[config.mk]
export PLATFORM = ihp-sg13g2
export DESIGN_NAME = hd_program_loader
export DESIGN_NICKNAME = d
export VERILOG_FILES = /design/src/rtl/hd_program_loader.sv
export SDC_FILE = /design/constraint.sdc
export NUM_CORES = 1
export LEC_CHECK = 0
export ABC_AREA = 1
export BUFFER_PORTS_ARGS = -buffer_cell sg13g2_buf_2
export CAP_MARGIN = 20
export CELL_PAD_IN_SITES_DETAIL_PLACEMENT = 1
export CELL_PAD_IN_SITES_GLOBAL_PLACEMENT = 2
export CORE_MARGIN = 20
export CORE_UTILIZATION = 36
export CTS_CLUSTER_DIAMETER = 30
export DETAILED_ROUTE_END_ITERATION = 10
export PLACE_DENSITY = 0.95
export SKIP_CTS_REPAIR_TIMING = 1
export SYNTH_ARGS = -nofsm -noshare
export SYNTH_HDL_FRONTEND = slang
export SYNTH_SLANG_ARGS = --single-unit
[constraint.sdc]
create_clock -name clk_i -period 8.9 [get_ports clk_i]
set_input_delay 1.78 -clock clk_i [delete_from_list [all_inputs] [get_ports clk_i]]
set_output_delay 1.78 -clock clk_i [all_outputs]
set_load 0.1 [all_outputs]
[src/rtl/hd_program_loader.sv]
// Copies one HD program block into instruction memory, or scans all HD block
// headers for the lowest free block (header word == 0).
module hd_program_loader #(
   parameter int unsigned DATA_W     = 32,
   parameter int unsigned ADDR_W     = 32,
   parameter int unsigned BLOCK_SIZE = 200,
   parameter int unsigned NUM_BLOCKS = 8
) (
   input  logic              clk_i,
   input  logic              rst_ni,
   input  logic              start_i,
   input  logic [1:0]        cmd_i,
   input  logic [7:0]        block_idx_i,
   output logic              hd_rd_en_o,
   output logic [ADDR_W-1:0] hd_addr_o,
   input  logic [DATA_W-1:0] hd_rdata_i,
   output logic              im_we_o,
   output logic [ADDR_W-1:0] im_addr_o,
   output logic [DATA_W-1:0] im_wdata_o,
   output logic              busy_o,
   output logic              done_o,
   output logic              err_o,
   output logic [ADDR_W-1:0] words_loaded_o,
   output logic              free_found_o,
   output logic [7:0]        free_block_o,
   output logic [7:0]        used_count_o
);

   localparam int unsigned MAX_LEN  = BLOCK_SIZE - 1;
   localparam logic [1:0]  CMD_LOAD = 2'b01;
   localparam logic [1:0]  CMD_SCAN = 2'b10;

   typedef enum logic [2:0] {
      S_IDLE,
      S_HDR,
      S_HDR_WAIT,
      S_COPY,
      S_FLUSH,
      S_SCAN,
      S_DONE
   } state_e;

   state_e              state_q, state_d;
   logic                hd_rd_en_q, hd_rd_en_d;
   logic [ADDR_W-1:0]   hd_addr_q, hd_addr_d;
   logic                im_we_q, im_we_d;
   logic [ADDR_W-1:0]   im_addr_q, im_addr_d;
   logic                busy_q, busy_d;
   logic                done_q, done_d;
   logic                err_q, err_d;
   logic [ADDR_W-1:0]   words_q, words_d;
   logic                free_found_q, free_found_d;
   logic [7:0]          free_block_q, free_block_d;
   logic [7:0]          used_count_q, used_count_d;
   logic [ADDR_W-1:0]   len_q, len_d;
   logic [ADDR_W-1:0]   idx_q, idx_d;

   logic                blk_ok;
   logic [ADDR_W-1:0]   base;

   assign blk_ok = 32'(block_idx_i) < NUM_BLOCKS;
   assign base   = ADDR_W'(block_idx_i) * ADDR_W'(BLOCK_SIZE);

   // Registered outputs are computed one cycle ahead so they line up with the state they belong to
   always_comb begin
      state_d      = state_q;
      hd_rd_en_d   = 1'b0;
      hd_addr_d    = hd_addr_q;
      im_we_d      = 1'b0;
      im_addr_d    = im_addr_q;
      busy_d       = busy_q;
      done_d       = 1'b0;
      err_d        = err_q;
      words_d      = words_q;
      free_found_d = free_found_q;
      free_block_d = free_block_q;
      used_count_d = used_count_q;
      len_d        = len_q;
      idx_d        = idx_q;

      case (state_q)
         S_IDLE: begin
            if (start_i) begin
               err_d        = 1'b0;
               words_d      = '0;
               free_found_d = 1'b0;
               free_block_d = '0;
               used_count_d = '0;
               idx_d        = '0;
               if (cmd_i == CMD_LOAD && blk_ok) begin
                  state_d    = S_HDR;
                  hd_rd_en_d = 1'b1;
                  hd_addr_d  = base;
                  busy_d     = 1'b1;
               end else if (cmd_i == CMD_SCAN) begin
                  state_d    = S_SCAN;
                  hd_rd_en_d = 1'b1;
                  hd_addr_d  = '0;
                  busy_d     = 1'b1;
               end else begin
                  state_d = S_DONE;
                  err_d   = 1'b1;
                  done_d  = 1'b1;
               end
            end
         end

         S_HDR: state_d = S_HDR_WAIT;

         S_HDR_WAIT: begin
            if (hd_rdata_i == '0) begin
               state_d = S_DONE;
               done_d  = 1'b1;
               busy_d  = 1'b0;
            end else begin
               if (hd_rdata_i > DATA_W'(MAX_LEN)) begin
                  len_d = ADDR_W'(MAX_LEN);
                  err_d = 1'b1;
               end else begin
                  len_d = ADDR_W'(hd_rdata_i);
               end
               state_d    = S_COPY;
               hd_rd_en_d = 1'b1;
               hd_addr_d  = hd_addr_q + ADDR_W'(1);
               idx_d      = '0;
            end
         end

         // idx_q is the body word being read; it is written to IM on the next cycle
         S_COPY: begin
            im_we_d   = 1'b1;
            im_addr_d = idx_q;
            idx_d     = idx_q + ADDR_W'(1);
            if (idx_q + ADDR_W'(1) < len_q) begin
               hd_rd_en_d = 1'b1;
               hd_addr_d  = hd_addr_q + ADDR_W'(1);
            end else begin
               state_d = S_FLUSH;
            end
         end

         S_FLUSH: begin
            state_d = S_DONE;
            words_d = len_q;
            done_d  = 1'b1;
            busy_d  = 1'b0;
         end

         // idx_q counts issued header reads; header idx_q-1 arrives this cycle
         S_SCAN: begin
            idx_d = idx_q + ADDR_W'(1);
            if (idx_q != '0) begin
               if (hd_rdata_i != '0) begin
                  used_count_d = used_count_q + 8'd1;
               end else if (!free_found_q) begin
                  free_found_d = 1'b1;
                  free_block_d = 8'(idx_q - ADDR_W'(1));
               end
            end
            if (idx_q + ADDR_W'(1) < ADDR_W'(NUM_BLOCKS)) begin
               hd_rd_en_d = 1'b1;
               hd_addr_d  = hd_addr_q + ADDR_W'(BLOCK_SIZE);
            end
            if (idx_q == ADDR_W'(NUM_BLOCKS)) begin
               state_d = S_DONE;
               done_d  = 1'b1;
               busy_d  = 1'b0;
            end
         end

         S_DONE: state_d = S_IDLE;

         default: state_d = S_IDLE;
      endcase
   end

   always_ff @(posedge clk_i or negedge rst_ni) begin
      if (!rst_ni) begin
         state_q      <= S_IDLE;
         hd_rd_en_q   <= 1'b0;
         hd_addr_q    <= '0;
         im_we_q      <= 1'b0;
         im_addr_q    <= '0;
         busy_q       <= 1'b0;
         done_q       <= 1'b0;
         err_q        <= 1'b0;
         words_q      <= '0;
         free_found_q <= 1'b0;
         free_block_q <= '0;
         used_count_q <= '0;
         len_q        <= '0;
         idx_q        <= '0;
      end else begin
         state_q      <= state_d;
         hd_rd_en_q   <= hd_rd_en_d;
         hd_addr_q    <= hd_addr_d;
         im_we_q      <= im_we_d;
         im_addr_q    <= im_addr_d;
         busy_q       <= busy_d;
         done_q       <= done_d;
         err_q        <= err_d;
         words_q      <= words_d;
         free_found_q <= free_found_d;
         free_block_q <= free_block_d;
         used_count_q <= used_count_d;
         len_q        <= len_d;
         idx_q        <= idx_d;
      end
   end

   // HD data is only valid in the write cycle itself, so write data bypasses the register stage
   assign im_wdata_o     = im_we_q ? hd_rdata_i : '0;
   assign hd_rd_en_o     = hd_rd_en_q;
   assign hd_addr_o      = hd_addr_q;
   assign im_we_o        = im_we_q;
   assign im_addr_o      = im_addr_q;
   assign busy_o         = busy_q;
   assign done_o         = done_q;
   assign err_o          = err_q;
   assign words_loaded_o = words_q;
   assign free_found_o   = free_found_q;
   assign free_block_o   = free_block_q;
   assign used_count_o   = used_count_q;

endmodule

==> report_table.html, run 1 <==
<table>
<tr><th>Metric</th><th>Value</th></tr>
<tr><th colspan="2">Placed design</th></tr>
<tr><td>Placed cell count</td><td>between 1000 and 1500</td></tr>
<tr><td>Routability-driven placement congestion ratio</td><td>between 0.6 and 0.7</td></tr>
<tr><td>Quantity of I/O buffers inserted on ports</td><td>170</td></tr>
<tr><td>Instance area after placement</td><td>around 17000 sq um</td></tr>
<tr><td>Placed wire-length estimate</td><td>about 33000 microns</td></tr>
<tr><th colspan="2">Timing</th></tr>
<tr><td>Number of max-fanout violations in the final report</td><td>1</td></tr>
<tr><td>Final-report setup violation count</td><td>0</td></tr>
<tr><td>Final worst hold slack</td><td>0.291 ns</td></tr>
<tr><td>Highest attainable clock frequency</td><td>248 MHz</td></tr>
<tr><td>Max Clock Skew</td><td>between 0.01 and 0.015 ns</td></tr>
<tr><td>Slew margin rel.</td><td>82.9%</td></tr>
<tr><td>Transition time at the pin with the least slew margin</td><td>roughly 0.43 ns</td></tr>
<tr><td>Endpoints failing hold</td><td>0</td></tr>
<tr><td>Min cycle time layout</td><td>about 4.0 ns</td></tr>
<tr><td>Setup repair after global routing missed its margin</td><td>false</td></tr>
<tr><td>Fin. max-slew vios</td><td>0</td></tr>
<tr><td>Final Cycle Share</td><td>approximately 45%</td></tr>
<tr><td>Setup TNS after final layout</td><td>0 ns</td></tr>
<tr><th colspan="2">Worst setup path</th></tr>
<tr><td>Cell Chain, Critical Path</td><td>nand2_2 &gt; nor3_2 &gt; nand4_1 &gt; nor3_2 &gt; nand4_1 &gt; nor3_2 &gt; nand4_1 &gt; nor3_2 &gt; nand3_1 &gt; nor2_2 &gt; nand2_2 &gt; nor3_2 &gt; nand2b_2 &gt; xnor2_1 &gt; nand3_1 &gt; nor2b_1 &gt; nand2_1 &gt; nand2_2 &gt; nand3_1 &gt; buf_1 &gt; buf_1 &gt; buf_1 &gt; nand2_2 &gt; nand2_1</td></tr>
<tr><td>Element type at the critical path end</td><td>flop</td></tr>
<tr><td>Standard cell with the maximum stage delay on the critical path</td><td>sg13g2_nand4_1</td></tr>
<tr><td>Type of the worst setup path</td><td>reg -&gt; reg</td></tr>
<tr><td>Arr. time, crit path</td><td>4.29 ns</td></tr>
<tr><td>Largest driver fanout on the critical path</td><td>8</td></tr>
<tr><td>Delay of the slowest cell on the worst path</td><td>roughly 0.28 ns</td></tr>
<tr><td>Critical Path Start Type</td><td>flop</td></tr>
<tr><td>Data required time of the worst path</td><td>around 9.2 ns</td></tr>
<tr><td>Most prevalent standard cell on the critical path</td><td>sg13g2_nor3_2</td></tr>
<tr><th colspan="2">Detailed routing</th></tr>
<tr><td>Metal2 wire length</td><td>around 21000 microns</td></tr>
<tr><td>Metal3 WL</td><td>around 19000 microns</td></tr>
<tr><td>Vias per std cell</td><td>5.77</td></tr>
<tr><td>Starting DRC count in detailed routing</td><td>359</td></tr>
<tr><td>Number of vias in the routed layout</td><td>approximately 8300</td></tr>
<tr><td>Iteration count of the initial detailed-routing pass</td><td>4</td></tr>
<tr><td>Metal4 wire len</td><td>between 600 and 700 microns</td></tr>
<tr><td>Routed length per placed instance</td><td>between 20 and 30 microns</td></tr>
<tr><td>Number of nets with antenna violations after routing</td><td>0</td></tr>
<tr><td>DRC violation count after routing</td><td>0</td></tr>
<tr><td>Total wire length</td><td>40300 microns</td></tr>
<tr><th colspan="2">Synth</th></tr>
<tr><td>Main area contributors after synthesis</td><td>sg13g2_dfrbpq_1 (43%), sg13g2_nand2_1 (9.6%), sg13g2_o21ai_1 (7.0%), sg13g2_inv_1 (6.0%), sg13g2_nor2_1 (5.6%)</td></tr>
<tr><td>Synthesized flop and latch total</td><td>approximately 140</td></tr>
<tr><td>Total standard cell area after synthesis</td><td>approximately 16000 sq um</td></tr>
<tr><td>Mean cell area of the mapped netlist</td><td>around 13 sq um</td></tr>
<tr><td>Count of distinct cell types in the synthesized netlist</td><td>35</td></tr>
<tr><td>Fraction of post-synthesis cell area in the top cell type by area</td><td>around 43%</td></tr>
<tr><td>Synth warn</td><td>1</td></tr>
<tr><td>Cell type contributing the most total cell area after synthesis</td><td>sg13g2_dfrbpq_1</td></tr>
<tr><td>Post-synthesis instance total</td><td>approximately 1200</td></tr>
<tr><td>Sequential share of the synthesized area</td><td>around 43%</td></tr>
<tr><td>Most used flip-flop cell after synthesis</td><td>sg13g2_dfrbpq_1</td></tr>
<tr><th colspan="2">Final layout</th></tr>
<tr><td>Final design instance area without fill</td><td>between 15000 and 20000 sq um</td></tr>
<tr><td>Most common library cell in the layout ignoring fill and taps</td><td>sg13g2_nand2_1</td></tr>
<tr><td>Finished Core Util</td><td>a little over two fifths</td></tr>
<tr><td>Commonest cells after routing, fill and taps aside</td><td>sg13g2_nand2_1 (209), sg13g2_inv_1 (181), sg13g2_buf_2 (170)</td></tr>
<tr><td>Number of antenna diodes</td><td>0</td></tr>
<tr><td>Share of layout cells above drive strength 1</td><td>a little under a fifth</td></tr>
<tr><td>Layout net count</td><td>approximately 1500</td></tr>
<tr><td>Final std cells w/o fill</td><td>approximately 1400</td></tr>
<tr><td>Area Overhead vs Synth</td><td>18.2%</td></tr>
<tr><th colspan="2">Outcome</th></tr>
<tr><td>Violated checks</td><td>max-fanout violations</td></tr>
<tr><td>Outcome</td><td>finished, violations left</td></tr>
<tr><th colspan="2">Floorplanning</th></tr>
<tr><td>Overall die width</td><td>~250 microns</td></tr>
<tr><td>Well tap count</td><td>0</td></tr>
<tr><td>Num rows</td><td>54</td></tr>
<tr><td>Die ar.</td><td>around 62000 sq um</td></tr>
<tr><td>Die Y</td><td>249 microns</td></tr>
<tr><td>Area of the core region</td><td>42600 sq um</td></tr>
<tr><td>Top Ports</td><td>195</td></tr>
<tr><td>Initial standard-cell utilization of the core</td><td>a little under two fifths</td></tr>
<tr><th colspan="2">Global route</th></tr>
<tr><td>Antenna violations before repair</td><td>0</td></tr>
<tr><td>Wire length of the first global-routing pass</td><td>about 62000 microns</td></tr>
<tr><td>Total GRT Usage</td><td>8.66%</td></tr>
<tr><td>Largest net degree at the start of global routing</td><td>17</td></tr>
<tr><td>Global route total overflow</td><td>0</td></tr>
<tr><td>Via count of the first global-routing pass</td><td>8938</td></tr>
<tr><th colspan="2">Flow run</th></tr>
<tr><td>Max Cap Viol</td><td>0</td></tr>
<tr><th colspan="2">CTS</th></tr>
<tr><td>Cell at the root of the clock tree</td><td>sg13g2_buf_8</td></tr>
<tr><td>Clock tree sinks</td><td>137</td></tr>
<tr><td>CTS buffer count</td><td>49</td></tr>
<tr><td>Maximum buffer depth of the clock tree</td><td>3</td></tr>
<tr><td>H-tree Lvls</td><td>5</td></tr>
<tr><td>Clock latency on the worst-skew pair</td><td>around 0.38 ns</td></tr>
<tr><td>Clock-pin slew reported for the worst setup and hold paths after clock tree synthesis</td><td>roughly 0.020 ns</td></tr>
<tr><td>Clock tree from TritonCTS</td><td>built</td></tr>
<tr><th colspan="2">Power</th></tr>
<tr><td>Leakage</td><td>1450 nW</td></tr>
<tr><td>Cell Pwr Density</td><td>160 nW/um^2</td></tr>
<tr><td>Peak supply drop</td><td>3420 uV</td></tr>
<tr><th colspan="2">Min path</th></tr>
<tr><td>Worst hold path class</td><td>reg -&gt; reg</td></tr>
</table>
final cells by class:
| type | instances | area [sq um] |
|---|---|---|
| Clock inverter | 9 | 49.0 |
| Tie cell | 24 | 174 |
| Clock buffer | 49 | 1500 |
| Fill cell | 3152 | 24000 |
| Timing Repair Buffer | 236 | 2020 |
| Sequential cell | 137 | 6710 |
| Inverter | 174 | 951 |
| Multi-Input combinational cell | 805 | 7180 |
worst max-delay path: cells and delay by family, from the launching register on:
| kind | cells | cell delay, ns |
|---|---|---|
| buffers and inverters | 3 | 0.56 |
| xor gates and xnor gates | 1 | 0.12 |
| and+or+nand+nor | 20 | 2.97 |
| DFF | 1 | 0.26 |
per-stage QoR:
stage / worst slack, ns / power (mW)
finish: 4.86 / 2.97
global route: 4.39 / 3.11
CTS: 4.87 / 2.99
detailed placement: 4.84 / 2.22
global placement: 4.95 / 2.20
floorplan: 5.00 / 1.98
routing by layer:
layer | global-route usage, % | vias up | part of all wire (%)
Metal1 | - | 4375 | -
Metal2 | 21.0 | 3793 | 52
Metal3 | 14.3 | 104 | 46
Metal4 | 0.0283 | 3 | 1.6
Metal5 | 0 | - | 0.0099
power breakdown:
part           internal, mW  switching, mW  total, mW
Clock                 0.535          0.232      0.769
Sequential             1.02         0.0576       1.07
Combinational         0.230          0.899       1.13
Total                  1.78           1.19       2.97
synth_stat cells (14+ instances only):
cell / instances
sg13g2_nor3_1: 25
sg13g2_buf_8: 16
sg13g2_o21ai_1: 121
sg13g2_nand2b_1: 14
sg13g2_nor2_1: 121
sg13g2_xnor2_1: 33
sg13g2_inv_1: 172
sg13g2_nand2_2: 33
sg13g2_nand4_1: 15
sg13g2_buf_1: 60
sg13g2_dfrbpq_1: 137
sg13g2_nand2_1: 209
sg13g2_nand3_1: 86
sg13g2_nor4_1: 15
sg13g2_a21oi_1: 71
worst paths after layout:
check,start,to,slack [ns],cells past startpoint
worst max-delay path,idx_q[0],hd_addr_o[19],4.86,24
worst min-delay path,used_count_o[6],used_count_o[6],0.29,2
worst max register to register,idx_q[0],hd_addr_o[19],4.86,24
worst min register to register,used_count_o[6],used_count_o[6],0.29,2
max in group asynchronous,rst_ni,len_q[1],6.05,6
min in group asynchronous,rst_ni,im_addr_o[18],1.66,1
cell families after synthesis:
family	after synthesis	share of synthesized area, %
xor+xnor	35	3.23
simple gates	559	29.7
flops	137	42.7
other cells	1	0.0462
compound gates	205	12.0
buf+inv	252	11.6
mux	6	0.704
sequential cells by signal, summed over array words and instances, names as in the netlist:
signal	flops
idx_q	32
im_addr_o	32
len_q	8
busy_o	1
used_count_o	8
hd_rd_en_o	1
state_q	3
done_o	1
err_o	1
im_we_o	1
free_found_o	1
free_block_o	8
hd_addr_o	32
words_loaded_o	8
No activity file was read; power rests on OpenSTA's default activity.
==> inputs of run 2 (changes only) <==
CORE_UTILIZATION = 33   (was 36)
PLACE_DENSITY = 0.93   (was 0.95)
clock period = 3.9 ns   (was 8.9 ns; I/O delays follow)
==> run 2 against run 1 <==
- the run still ends with max-fanout violations unresolved
- die area up 7.6%
- power up 130%
- register-to-register slack worse by 4.5 ns
- hold slack about the same
- via count up 2.5%
- wire length up 2.7%
- sequential share of layout area down 0.16 points
- combinational power up 130%
- critical path type unchanged
- critical endpoint is now hd_addr_o[5]
==> report_table.html, run 2 (same netlist as run 1, synthesis figures left out) <==
<table>
<tr><th>Metric</th><th>Value</th></tr>
<tr><th colspan="2">Outcome</th></tr>
<tr><td>Outcome</td><td>finished, violations left</td></tr>
<tr><td>Violated checks</td><td>max-fanout violations</td></tr>
<tr><th colspan="2">Detailed routing</th></tr>
<tr><td>Total wire length</td><td>41400 microns (+2.7%)</td></tr>
<tr><td>Starting DRC count in detailed routing</td><td>398 (+11%)</td></tr>
<tr><td>DRC violation count after routing</td><td>0 (unchanged)</td></tr>
<tr><td>Routed length per placed instance</td><td>28.7 microns (+2.0%)</td></tr>
<tr><td>Vias per std cell</td><td>5.87 (+1.8%)</td></tr>
<tr><td>Number of nets with antenna violations after routing</td><td>0 (unchanged)</td></tr>
<tr><td>Iteration count of the initial detailed-routing pass</td><td>4 (unchanged)</td></tr>
<tr><td>Number of vias in the routed layout</td><td>8480 (+2.5%)</td></tr>
<tr><th colspan="2">CTS</th></tr>
<tr><td>Clock tree sinks</td><td>137 (unchanged)</td></tr>
<tr><td>Clock latency on the worst-skew pair</td><td>0.37 ns (about the same)</td></tr>
<tr><td>CTS buffer count</td><td>49 (unchanged)</td></tr>
<tr><td>Cell at the root of the clock tree</td><td>sg13g2_buf_8</td></tr>
<tr><td>Clock tree from TritonCTS</td><td>built</td></tr>
<tr><td>H-tree Lvls</td><td>5 (unchanged)</td></tr>
<tr><td>Maximum buffer depth of the clock tree</td><td>3 (unchanged)</td></tr>
<tr><td>Clock-pin slew reported for the worst setup and hold paths after clock tree synthesis</td><td>0.03 ns (about the same)</td></tr>
<tr><th colspan="2">Timing</th></tr>
<tr><td>Endpoints failing hold</td><td>0 (unchanged)</td></tr>
<tr><td>Number of max-fanout violations in the final report</td><td>1 (unchanged)</td></tr>
<tr><td>Max Clock Skew</td><td>0.0153 ns (+0.00216 ns)</td></tr>
<tr><td>Final Cycle Share</td><td>90.2% (+45 points)</td></tr>
<tr><td>Final-report setup violation count</td><td>0 (unchanged)</td></tr>
<tr><td>Fin. max-slew vios</td><td>0 (unchanged)</td></tr>
<tr><td>Slew margin rel.</td><td>84.9% (+2.1 points)</td></tr>
<tr><td>Setup TNS after final layout</td><td>0 ns (unchanged)</td></tr>
<tr><td>Setup repair after global routing missed its margin</td><td>false</td></tr>
<tr><td>Highest attainable clock frequency</td><td>284 MHz (+15%)</td></tr>
<tr><td>Transition time at the pin with the least slew margin</td><td>0.377 ns (-0.0517 ns)</td></tr>
<tr><td>Min cycle time layout</td><td>3.52 ns (-0.521 ns)</td></tr>
<tr><th colspan="2">Worst setup path</th></tr>
<tr><td>Standard cell with the maximum stage delay on the critical path</td><td>sg13g2_dfrbpq_1</td></tr>
<tr><td>Type of the worst setup path</td><td>reg -&gt; reg</td></tr>
<tr><td>Most prevalent standard cell on the critical path</td><td>sg13g2_nor3_2</td></tr>
<tr><td>Element type at the critical path end</td><td>flop</td></tr>
<tr><td>Top cell family by delay on the critical path</td><td>simple AND/OR/NAND/NOR gates</td></tr>
<tr><td>Largest driver fanout on the critical path</td><td>8 (unchanged)</td></tr>
<tr><td>Number of buffer and inverter stages on the critical path</td><td>5 (+2)</td></tr>
<tr><td>Delay of the slowest cell on the worst path</td><td>0.24 ns (-0.04 ns)</td></tr>
<tr><td>Arr. time, crit path</td><td>3.77 ns (-0.52 ns)</td></tr>
<tr><td>Critical Path Start Type</td><td>flop</td></tr>
<tr><td>Data required time of the worst path</td><td>4.15 ns (-5.00 ns)</td></tr>
<tr><th colspan="2">Final layout</th></tr>
<tr><td>Final design instance area without fill</td><td>18700 sq um (+0.45%)</td></tr>
<tr><td>Layout net count</td><td>1482 (+0.68%)</td></tr>
<tr><td>Commonest cells after routing, fill and taps aside</td><td>sg13g2_nand2_1 (209), sg13g2_inv_1 (181), sg13g2_buf_2 (176)</td></tr>
<tr><td>Area Overhead vs Synth</td><td>18.8%</td></tr>
<tr><td>Most common library cell in the layout ignoring fill and taps</td><td>sg13g2_nand2_1</td></tr>
<tr><td>Share of layout cells above drive strength 1</td><td>19.0% (+0.29 points)</td></tr>
<tr><td>Number of antenna diodes</td><td>0 (unchanged)</td></tr>
<tr><th colspan="2">Global route</th></tr>
<tr><td>Total GRT Usage</td><td>8.18% (-0.48 points)</td></tr>
<tr><td>Global route hottest layer</td><td>Metal2</td></tr>
<tr><td>Metal2 Usage GRT</td><td>19.6% (-1.4 points)</td></tr>
<tr><td>Antenna violations before repair</td><td>0 (unchanged)</td></tr>
<tr><td>Global-route Metal4 utilization</td><td>0% (-0.028 points)</td></tr>
<tr><td>Via count of the first global-routing pass</td><td>9026 (+0.98%)</td></tr>
<tr><td>Wire length of the first global-routing pass</td><td>63100 microns (+1.3%)</td></tr>
<tr><td>Metal3 track demand over resource in global routing</td><td>13.7% (-0.62 points)</td></tr>
<tr><td>Largest net degree at the start of global routing</td><td>17 (unchanged)</td></tr>
<tr><td>Global route total overflow</td><td>0 (unchanged)</td></tr>
<tr><th colspan="2">Placed design</th></tr>
<tr><td>Instance area after placement</td><td>17100 sq um (+0.12%)</td></tr>
<tr><td>Placed wire-length estimate</td><td>33300 microns (+1.6%)</td></tr>
<tr><td>Quantity of I/O buffers inserted on ports</td><td>170 (unchanged)</td></tr>
<tr><td>Routability-driven placement congestion ratio</td><td>0.617 (-1.5%)</td></tr>
<tr><th colspan="2">Floorplanning</th></tr>
<tr><td>Die ar.</td><td>66700 sq um (+7.6%)</td></tr>
<tr><td>Well tap count</td><td>0 (unchanged)</td></tr>
<tr><td>Area of the core region</td><td>47000 sq um (+10%)</td></tr>
<tr><td>Die Y</td><td>258 microns (+3.7%)</td></tr>
<tr><td>Num rows</td><td>57 (+5.6%)</td></tr>
<tr><td>Initial standard-cell utilization of the core</td><td>33.5% (-3.4 points)</td></tr>
<tr><td>Top Ports</td><td>195 (unchanged)</td></tr>
<tr><td>Overall die width</td><td>258 microns (+3.7%)</td></tr>
<tr><th colspan="2">Min path</th></tr>
<tr><td>Worst hold path class</td><td>reg -&gt; reg</td></tr>
<tr><th colspan="2">Power</th></tr>
<tr><td>Part of the total power dissipated in the clock network</td><td>25.7% (-0.2 points)</td></tr>
<tr><td>Register share of total power</td><td>36.0% (about the same)</td></tr>
<tr><td>Cell Pwr Density</td><td>364 nW/um^2 (+130%)</td></tr>
<tr><td>Share of total power consumed by net switching</td><td>40.0% (-0.041 points)</td></tr>
<tr><td>Power dissipated by switching net loads</td><td>2.72 mW (+130%)</td></tr>
<tr><td>Peak supply drop</td><td>4950 uV (+45%)</td></tr>
<tr><td>Internal Power</td><td>4.08 mW (+130%)</td></tr>
<tr><td>Logic pwr share</td><td>38.4% (+0.4 points)</td></tr>
<tr><td>Leakage</td><td>1710 nW (+18%)</td></tr>
<tr><th colspan="2">Flow run</th></tr>
<tr><td>Max Cap Viol</td><td>0 (unchanged)</td></tr>
</table>
==> run 2: cell count changes in the layout (fill, tap and decap cells not counted) <==
cell | previous run | this run
sg13g2_buf_1 | 66 | 70
sg13g2_buf_2 | 170 | 176
==> run 2: path summary, 6_finish.rpt <==
path                       depth (start not counted)  slack (ns)               from           endpoint
max reg2reg                                       26        0.38           idx_q[0]       hd_addr_o[5]
min                                                2        0.29  words_loaded_o[2]  words_loaded_o[2]
max in group asynchronous                          5        2.27             rst_ni       hd_addr_o[4]
min reg2reg                                        2        0.29  words_loaded_o[2]  words_loaded_o[2]
max                                               26        0.38           idx_q[0]       hd_addr_o[5]
min in group asynchronous                          1        0.65             rst_ni           idx_q[4]
==> run 2: worst min-delay path: cells and delay by family (launching register included) <==
family,cells,cell delay [ns]
AO/OA/AOI/OAI,1,0.04
flip-flops,1,0.18
AND/OR/NAND/NOR,1,0.04
==> run 2: metrics by stage <==
step | worst slack, ns | util (%) | power, mW | hold WS, ns | instances
floorplan | 0.913 | - | 4.51 | 0.278 | 1218
global placement | 0.365 | 36.3 | 5.03 | 0.280 | 1378
detailed placement | 0.126 | 36.3 | 5.07 | 0.288 | 1378
CTS | 0.101 | 39.6 | 6.84 | 0.295 | 1436
global route | 0.0404 | 39.8 | 7.13 | 0.318 | 1444
finish | 0.382 | 39.8 | 6.80 | 0.291 | 1444
==> run 2: routing by layer <==
layer / share of wire, % / vias up / wire, microns
Metal4: 1.4 / 0 / 569
Metal5: 0 / - / 0
Metal2: 52 / 3986 / 21600
Metal1: - / 4387 / -
Metal3: 46 / 107 / 19200
==> run 2: area by class of cell <==
type | instances | area [sq um]
clock buffer | 49 | 1500
clock inverter | 9 | 49.0
fill | 3527 | 28300
inverter | 174 | 951
multi-input combinational | 805 | 7180
sequential | 137 | 6710
tie | 24 | 174
timing repair buffer | 246 | 2100
==> run 2: power by group through the flow <==
| stage | clock network, mW | registers, mW | logic, mW |
|---|---|---|---|
| 2_1_floorplan | 0 | 3.18 | 1.33 |
| 3_3_place_gp | 0 | 2.46 | 2.57 |
| 3_5_place_dp | 0 | 2.46 | 2.61 |
| 4_1_cts | 1.76 | 2.45 | 2.62 |
| 5_1_grt | 1.84 | 2.48 | 2.81 |
| 6_report | 1.75 | 2.45 | 2.61 |
